`config.mk`:
```
export PLATFORM = asap7
export DESIGN_NAME = mips_fetch_stage
export DESIGN_NICKNAME = d
export VERILOG_FILES = /design/src/rtl/mips_pkg.sv /design/src/rtl/mips_fetch_stage_if_id_reg.sv /design/src/rtl/mips_fetch_stage.sv
export SDC_FILE = /design/constraint.sdc
export NUM_CORES = 1
export LEC_CHECK = 0
export BUFFER_PORTS_ARGS = -buffer_cell BUFx2_ASAP7_75t_R
export CORE_ASPECT_RATIO = 2
export CORE_UTILIZATION = 52
export CORNER = BC
export DETAILED_ROUTE_END_ITERATION = 6
export PLACE_DENSITY = 0.75
export SLEW_MARGIN = 15
export SYNTH_ARGS = -nofsm -noshare
export SYNTH_HDL_FRONTEND = slang
export SYNTH_SLANG_ARGS = --single-unit
```
`constraint.sdc`:
```
# times in ps, capacitances in fF
create_clock -name clk -period 560 [get_ports clk]
set_input_delay 56 -clock clk [delete_from_list [all_inputs] [get_ports clk]]
set_output_delay 56 -clock clk [all_outputs]
set_load 5 [all_outputs]
```
`src/rtl/mips_pkg.sv`:
```
// Shared types and constants for the MIPS pipeline front end.
// Imported by the fetch stage and its IF/ID register.
package mips_pkg;

    typedef enum logic [1:0] {
        FETCH,
        WAIT,
        HOLD,
        DRAIN
    } fetch_state_e;

    localparam logic [31:0] NOP_INSTR    = 32'h0000_0000;
    localparam logic [31:0] RESET_PC_DEF = 32'h0000_0000;

endpackage

```
`src/rtl/mips_fetch_stage_if_id_reg.sv`:
```
// IF/ID pipeline register with stall hold and flush.
// Flush wins over stall; an empty slot always carries a NOP.
module if_id_reg
    import mips_pkg::*;
#(
    parameter int ADDR_W = 32
) (
    input  logic              clk,
    input  logic              rst,
    input  logic              stall,
    input  logic              flush,
    input  logic              load,
    input  logic [ADDR_W-1:0] in_pc,
    input  logic [31:0]       in_instr,
    output logic              valid,
    output logic [ADDR_W-1:0] pc,
    output logic [ADDR_W-1:0] pc4,
    output logic [31:0]       instr
);

    logic              valid_d, valid_q;
    logic [ADDR_W-1:0] pc_d, pc_q;
    logic [ADDR_W-1:0] pc4_d, pc4_q;
    logic [31:0]       instr_d, instr_q;

    always_comb begin
        valid_d = valid_q;
        pc_d    = pc_q;
        pc4_d   = pc4_q;
        instr_d = instr_q;
        if (flush) begin
            valid_d = 1'b0;
            instr_d = NOP_INSTR;
        end else if (!stall) begin
            if (load) begin
                valid_d = 1'b1;
                pc_d    = in_pc;
                pc4_d   = in_pc + ADDR_W'(4);
                instr_d = in_instr;
            end else begin
                valid_d = 1'b0;
                instr_d = NOP_INSTR;
            end
        end
    end

    always_ff @(posedge clk or posedge rst) begin
        if (rst) begin
            valid_q <= 1'b0;
            pc_q    <= '0;
            pc4_q   <= '0;
            instr_q <= NOP_INSTR;
        end else begin
            valid_q <= valid_d;
            pc_q    <= pc_d;
            pc4_q   <= pc4_d;
            instr_q <= instr_d;
        end
    end

    assign valid = valid_q;
    assign pc    = pc_q;
    assign pc4   = pc4_q;
    assign instr = instr_q;

endmodule

```
`src/rtl/mips_fetch_stage.sv`:
```
// Instruction fetch: PC, one-outstanding imem handshake, skid buffer
// for stalls and redirect handling, feeding the IF/ID register.
module mips_fetch_stage
    import mips_pkg::*;
#(
    parameter int                ADDR_W   = 32,
    parameter logic [ADDR_W-1:0] RESET_PC = ADDR_W'(RESET_PC_DEF)
) (
    input  logic              clk,
    input  logic              rst,
    output logic              imem_req,
    output logic [ADDR_W-1:0] imem_addr,
    input  logic              imem_gnt,
    input  logic              imem_rvalid,
    input  logic [31:0]       imem_rdata,
    input  logic              stall,
    input  logic              redirect,
    input  logic [ADDR_W-1:0] redirect_pc,
    output logic              id_valid,
    output logic [ADDR_W-1:0] id_pc,
    output logic [ADDR_W-1:0] id_pc4,
    output logic [31:0]       id_instr
);

    localparam logic [ADDR_W-1:0] PC_RST = {RESET_PC[ADDR_W-1:2], 2'b00};
    localparam logic [ADDR_W-1:0] ALIGN  = ~ADDR_W'(3);

    fetch_state_e      state_d, state_q;
    logic [ADDR_W-1:0] pc_d, pc_q;
    logic [ADDR_W-1:0] req_pc_d, req_pc_q;
    logic              buf_valid_d, buf_valid_q;
    logic [ADDR_W-1:0] buf_pc_d, buf_pc_q;
    logic [31:0]       buf_instr_d, buf_instr_q;

    logic              id_load;
    logic [ADDR_W-1:0] id_in_pc;
    logic [31:0]       id_in_instr;

    always_comb begin
        state_d     = state_q;
        pc_d        = pc_q;
        req_pc_d    = req_pc_q;
        buf_valid_d = buf_valid_q;
        buf_pc_d    = buf_pc_q;
        buf_instr_d = buf_instr_q;
        id_load     = 1'b0;
        id_in_pc    = req_pc_q;
        id_in_instr = imem_rdata;

        unique case (state_q)
            FETCH: begin
                if (imem_gnt) begin
                    pc_d     = pc_q + ADDR_W'(4);
                    req_pc_d = pc_q;
                    state_d  = WAIT;
                end
            end
            WAIT: begin
                if (imem_rvalid) begin
                    if (!stall) begin
                        id_load = 1'b1;
                        state_d = FETCH;
                    end else begin
                        buf_valid_d = 1'b1;
                        buf_pc_d    = req_pc_q;
                        buf_instr_d = imem_rdata;
                        state_d     = HOLD;
                    end
                end
            end
            HOLD: begin
                id_in_pc    = buf_pc_q;
                id_in_instr = buf_instr_q;
                if (!stall) begin
                    id_load     = 1'b1;
                    buf_valid_d = 1'b0;
                    state_d     = FETCH;
                end
            end
            DRAIN: begin
                if (imem_rvalid) begin
                    state_d = FETCH;
                end
            end
        endcase

        // A response still in flight after a redirect must be swallowed.
        if (redirect) begin
            pc_d        = redirect_pc & ALIGN;
            buf_valid_d = 1'b0;
            if ((state_q == FETCH && imem_gnt) ||
                (state_q == WAIT && !imem_rvalid)) begin
                state_d = DRAIN;
            end else begin
                state_d = FETCH;
            end
        end
    end

    always_ff @(posedge clk or posedge rst) begin
        if (rst) begin
            state_q     <= FETCH;
            pc_q        <= PC_RST;
            req_pc_q    <= PC_RST;
            buf_valid_q <= 1'b0;
            buf_pc_q    <= '0;
            buf_instr_q <= NOP_INSTR;
        end else begin
            state_q     <= state_d;
            pc_q        <= pc_d;
            req_pc_q    <= req_pc_d;
            buf_valid_q <= buf_valid_d;
            buf_pc_q    <= buf_pc_d;
            buf_instr_q <= buf_instr_d;
        end
    end

    assign imem_req  = (state_q == FETCH) && !rst;
    assign imem_addr = pc_q;

    if_id_reg #(
        .ADDR_W(ADDR_W)
    ) u_if_id (
        .clk     (clk),
        .rst     (rst),
        .stall   (stall),
        .flush   (redirect),
        .load    (id_load),
        .in_pc   (id_in_pc),
        .in_instr(id_in_instr),
        .valid   (id_valid),
        .pc      (id_pc),
        .pc4     (id_pc4),
        .instr   (id_instr)
    );

endmodule

```
======== Yosys cells after proc, flatten, opt, wreduce, memory -nomap -nowiden ========
Cells that the tools add are included.
word-level totals
  flip-flop bits (word level) ............. 227
  bits of input ports ..................... 70
operators by class
  $add $sub $neg .......................... 2
  equal/unequal tests ..................... 8
  reductions and logical operators ........ 14
  bitwise logic cells ..................... 2
  mux-type cells .......................... 22
operators with widths
  kind                                                   count
  2-to-1 mux 32 bit                                      8
  adder 32 x 3 -> 32 bit, second input constant          2
  2-to-1 mux 2 bit                                       7
  inequality test 3 bit, second input constant           4
  case mux 2 bit (4 select lines)                        1
  AND reduction 3 bit                                    2
  2-to-1 mux 1 bit                                       5
  == test 2 bit, second input constant                   2
  AND reduction 2 bit                                    2
  AND reduction 4 bit                                    1
  nonzero test 2 bit                                     2
  logical AND 1 bit                                      3
  == test 2 x 1 -> 1 bit, second input constant          1
  logical NOT 1 bit                                      2
  logical NOT 2 bit                                      1
  inequality test 2 x 1 -> 1 bit, second input constant  1
  inverter 1 bit                                         2
  case mux 1 bit (2 select lines)                        1
  logical OR 1 bit                                       1

======== Depth between registers and ports, before layout ========
  depth after elaboration ................. 6
  mapped depth ............................ 10
  mapped depth without buffers ............ 7

======== Modules after synthesis ========
From an unflattened synthesis, not the netlist that was laid out.
unflattened totals
  cell total of the unflattened synthesis .. 1,137
  area, all modules ....................... 168.326 um^2
by module, submodules not included
  module            cells an instance  sequential area each (um^2)  area each (um^2)  instances
  mips_fetch_stage  678                47.006                       98.780            1
  if_id_reg         459                36.013                       69.547            1

======== Worst setup path before layout ========
No wires, ideal clock.
  kind .................................... input-to-output
  from .................................... in rst
  to ...................................... out imem_req
  setup slack ............................. -81.5 ps
  required time ........................... 504.0 ps
  path buffers ............................ 0
  arrival ................................. 585.5 ps
  stages .................................. 2
  cell sequence ........................... INVx1 > AND3x1
between the ends
  cells in the longest elaborated chain, start to end .. 2
ends and longest elaborated chain
  element                             line                     RTL
  start: declaration                  mips_fetch_stage.sv:10   input logic rst,
  logical NOT 1 bit (no source line)  n/a
  logical AND 1 bit                   mips_fetch_stage.sv:118  assign imem_req = (state_q == FETCH) && !rst;
  end: declaration                    mips_fetch_stage.sv:11   output logic imem_req,
No other way between the ends.

======== Worst setup path in the final report ========
  from .................................... reg state_q[0]
  to ...................................... reg u_if_id.pc4_q[31] (netlist: u_if_id.pc4[31])
between the ends
  cells in the longest elaborated chain, start to end .. 3
ends and longest elaborated chain
  element                                                               line                              RTL
  start: declaration                                                    mips_fetch_stage.sv:28            fetch_state_e state_d, state_q;
  start signal: assignment                                              mips_fetch_stage.sv:109           state_q <= state_d;
  == test 2 bit or == test 2 x 1 -> 1 bit (tied branches)               n/a
  2-to-1 mux 32 bit or case mux 1 bit (2 select lines) (tied branches)  mips_fetch_stage.sv:50            unique case (state_q)
  adder 32 x 3 -> 32 bit or AND reduction 3 bit (tied branches)         n/a
  end signal: assignment                                                mips_fetch_stage_if_id_reg.sv:56  pc4_q <= pc4_d;
  end: declaration                                                      mips_fetch_stage_if_id_reg.sv:23  logic [ADDR_W-1:0] pc4_d, pc4_q;
Several ways; a longest one is shown, not always the timed one.
A chain may end at the register's enable or synchronous reset.

==> summary.txt <==
Net Sw Power: 1.12 mW
Worst-Skew Late Latency: 61 ps
Slew margin rel.: 36.9%
Largest delay share family, worst path: simple AND/OR/NAND/NOR gates
Leakage: 93.6 nW
CP peak stage delay: 60 ps
Placed Cells: 1669
Crit path capture: u_if_id.pc4[31]
Vias in the first global route: 10700
Most frequent CP cell: OR4x1
Final setup TNS: 0 ps
Hold crit path type: in2reg
Core Area: 315 sq um
Final Net Count: 1567
Finished Cell Area: 195 sq um
Maximum number of pins on one net before global-route repair: 115
Total wire length: 3290 um
Clock Pin Slew Worst Setup and Hold Paths: 14 ps
Number of fill cells: 1627
Dpl hpwl: 2350 um
Gr ovfl total: 0
YS warnings: 1
Worst Clk Skew: 6.50 ps
Critical Path RT: 605 ps
CTS buffer count: 12
WL/cell: 1.95 um
Setup crit start: state_q[0]
Main synth FF type: DFFASRHQNx1
Final setup vio count: 0
# Max-Cap Violations: 0
Status: complete, no violations
Mapped Avg Cell Area: 0.145 sq um
Most frequent cells in the layout: DFFASRHQNx1 (217), TIEHIx1 (217), BUFx2 (193), INVx1 (131), AO21x1 (115)
Initial drt markers: 307
Worst setup slack after layout: 192 ps
Register-to-Register Setup Slack: 192 ps
Residual DRC: 0
Slew Limit Fails: 0
Synth-to-Final Area Change: 17.8%
Post-CTS Hold Fix Bufs: 0
Worst path depth: 8
Worst Path Arrival: 413 ps
Synth unique cells: 34
PD cells: 14400 nW/um^2
Max VDD drop: 3970 uV
Seq cells post-synth: 217
IO buf count: 191
H-tree depth: 1
Starting density of the core: 52.5%
CP bufs+invs: 2
Syn Inst Count: 1139
Slowest-stage cell, CP: NAND2x1
Clock network power share: 14.8%
Die X: 14.6 um
Share of cells above drive strength 1: 29.0%
Placed Area: 190 sq um
Cell Area, Synth: 165 sq um
Slew @ Worst Pin: 202 ps
CTS tree: done
Antenna diode count: 0
CP max FO: 76
Root buffer cell: BUFx8
Worst-path cell chain: BUFx6f -> NAND2x1 -> BUFx3 -> AO21x1 -> OR4x1 -> OR4x1 -> XNOR2x2 -> OA21x2
Pre-CTS setup slack: 209 ps
Num Clock Sinks: 217
Drt via density: 6.81
RR Endpoint: u_if_id.pc4[31]
Post-CTS Setup Bufs: 0
Std cell rows: 93
Post-Layout Cell Count: 1687
Final hold vios: 0
Global-route wire length before repair: 5270 um
Die area: 397 sq um
Switching share of power: 40.1%
Die Height: 27.2 um
Worst r2r src: state_q[0]
Part of the cycle the worst path needs: 65.6%
Reg power frac: 37.8%
First-pass DRT Iterations: 4
CP endpoint kind: flop
Fin crit period: 368 ps
Logic gate share of total power: 47.4%
Highest clock rate: 2.72 GHz
Crit path launch type: flop
Register area share after synthesis: 49.8%
# IOs: 200
Gr usage total: 9.94%
RD Place Congestion: 0.551
Gates resized, CTS repair: 0
CP Class: reg2reg
Ys async rst share: 100%
DR vias: 11500
Unrepaired setup endpoints after global routing: false
P_int: 1.67 mW
Remaining antenna violation count after routing: 0
Clock tree buffer depth: 3
Worst R2R Path Depth: 8
[kinds of logic after synthesis]
logic type / synth area share, %
buffers and inverters: 7.14
other: 0.0530
AND/OR/NAND/NOR: 19.2
AO/OA/AOI/OAI: 20.6
XOR/XNOR: 3.21
flip-flops: 49.8
[final cells by class]
| class | count | area [sq um] | area share (%) |
|---|---|---|---|
| multi-input cells | 705 | 71.2 | 36.6 |
| clock buffers | 17 | 4.29 | 2.20 |
| well taps | 186 | 5.42 | 2.79 |
| repair buffers | 205 | 15.4 | 7.90 |
| clock inverters | 1 | 0.408 | 0.210 |
| flip-flops and latches | 217 | 82.3 | 42.3 |
| tie cells | 223 | 9.75 | 5.01 |
| inverters | 133 | 5.88 | 3.02 |
[metrics by stage]
stage / util (%) / hold WS, ps / power (mW)
floorplan: - / 36.9 / 2.17
global placement: 60.4 / 37.9 / 2.38
detailed placement: 60.4 / 39.1 / 2.39
CTS: 61.9 / 2.70 / 2.80
global route: 61.9 / 2.41 / 2.89
finish: 61.9 / 5.96 / 2.80
[state kept, by name (all words and copies together), names as in the netlist]
name and cells:
buf_instr_q 32, buf_pc_q 30, imem_addr 30, req_pc_q 30, state_q 2, u_if_id.instr 32
u_if_id.pc 30, u_if_id.pc4 30, u_if_id.valid 1
[Yosys cell counts, types with 7 or more instances]
cell type / count / area, sq um
DFFASRHQNx1: 217 / 82.3
INVx1: 133 / 5.82
AO21x1: 115 / 10.1
NAND2x1: 112 / 9.80
OA21x2: 84 / 8.57
BUFx2: 82 / 5.98
AND3x1: 79 / 6.91
AOI21x1: 56 / 6.53
AND2x2: 48 / 4.20
AO32x1: 32 / 3.73
OR2x2: 32 / 2.80
XNOR2x2: 30 / 4.81
OR3x1: 23 / 2.01
OR4x1: 20 / 2.04
NOR2x1: 18 / 1.57
OAI21x1: 9 / 1.05
OA211x2: 7 / 0.816
OR5x1: 7 / 0.816
[worst register-to-register path, stage by stage (launching register included)]
cell         delay, ps
DFFASRHQNx1         46
BUFx6f              31
NAND2x1             76
BUFx3               48
AO21x1              42
OR4x1               38
OR4x1               34
XNOR2x2             23
OA21x2              14
[worst min path at each step]
stage | from | to | slack, ps | depth (start not counted)
after global placement | u_if_id.pc[2] | u_if_id.pc[2] | 38 | 1
after CTS | redirect_pc[14] | imem_addr[14] | 3 | 2
after global routing | redirect_pc[17] | imem_addr[17] | 2 | 2
after floorplan | u_if_id.pc[2] | u_if_id.pc[2] | 37 | 1
final | redirect_pc[17] | imem_addr[17] | 6 | 2
after detailed placement | u_if_id.pc[2] | u_if_id.pc[2] | 39 | 1
[per-layer routing]
| layer | part of all wire [%] | vias to the layer above | routed length (um) | global-route usage, % |
|---|---|---|---|---|
| M1 | - | 4295 | - | - |
| M2 | 37 | 6388 | 1210 | 23.9 |
| M3 | 50 | 744 | 1650 | 20.5 |
| M4 | 11 | 66 | 366 | 2.67 |
| M5 | 2.1 | 0 | 68 | 1.66 |
| M6 | 0 | 0 | 0 | 0 |
| M7 | 0 | - | 0 | 0 |
[power groups by stage]
stage | registers, mW | logic, mW | clock network (mW)
finish | 1.06 | 1.32 | 0.415
CTS | 1.06 | 1.33 | 0.420
global route | 1.07 | 1.38 | 0.436
global placement | 1.06 | 1.31 | 0
floorplan | 1.05 | 1.12 | 0
detailed placement | 1.07 | 1.32 | 0
Power figures use the tool's default switching activity.
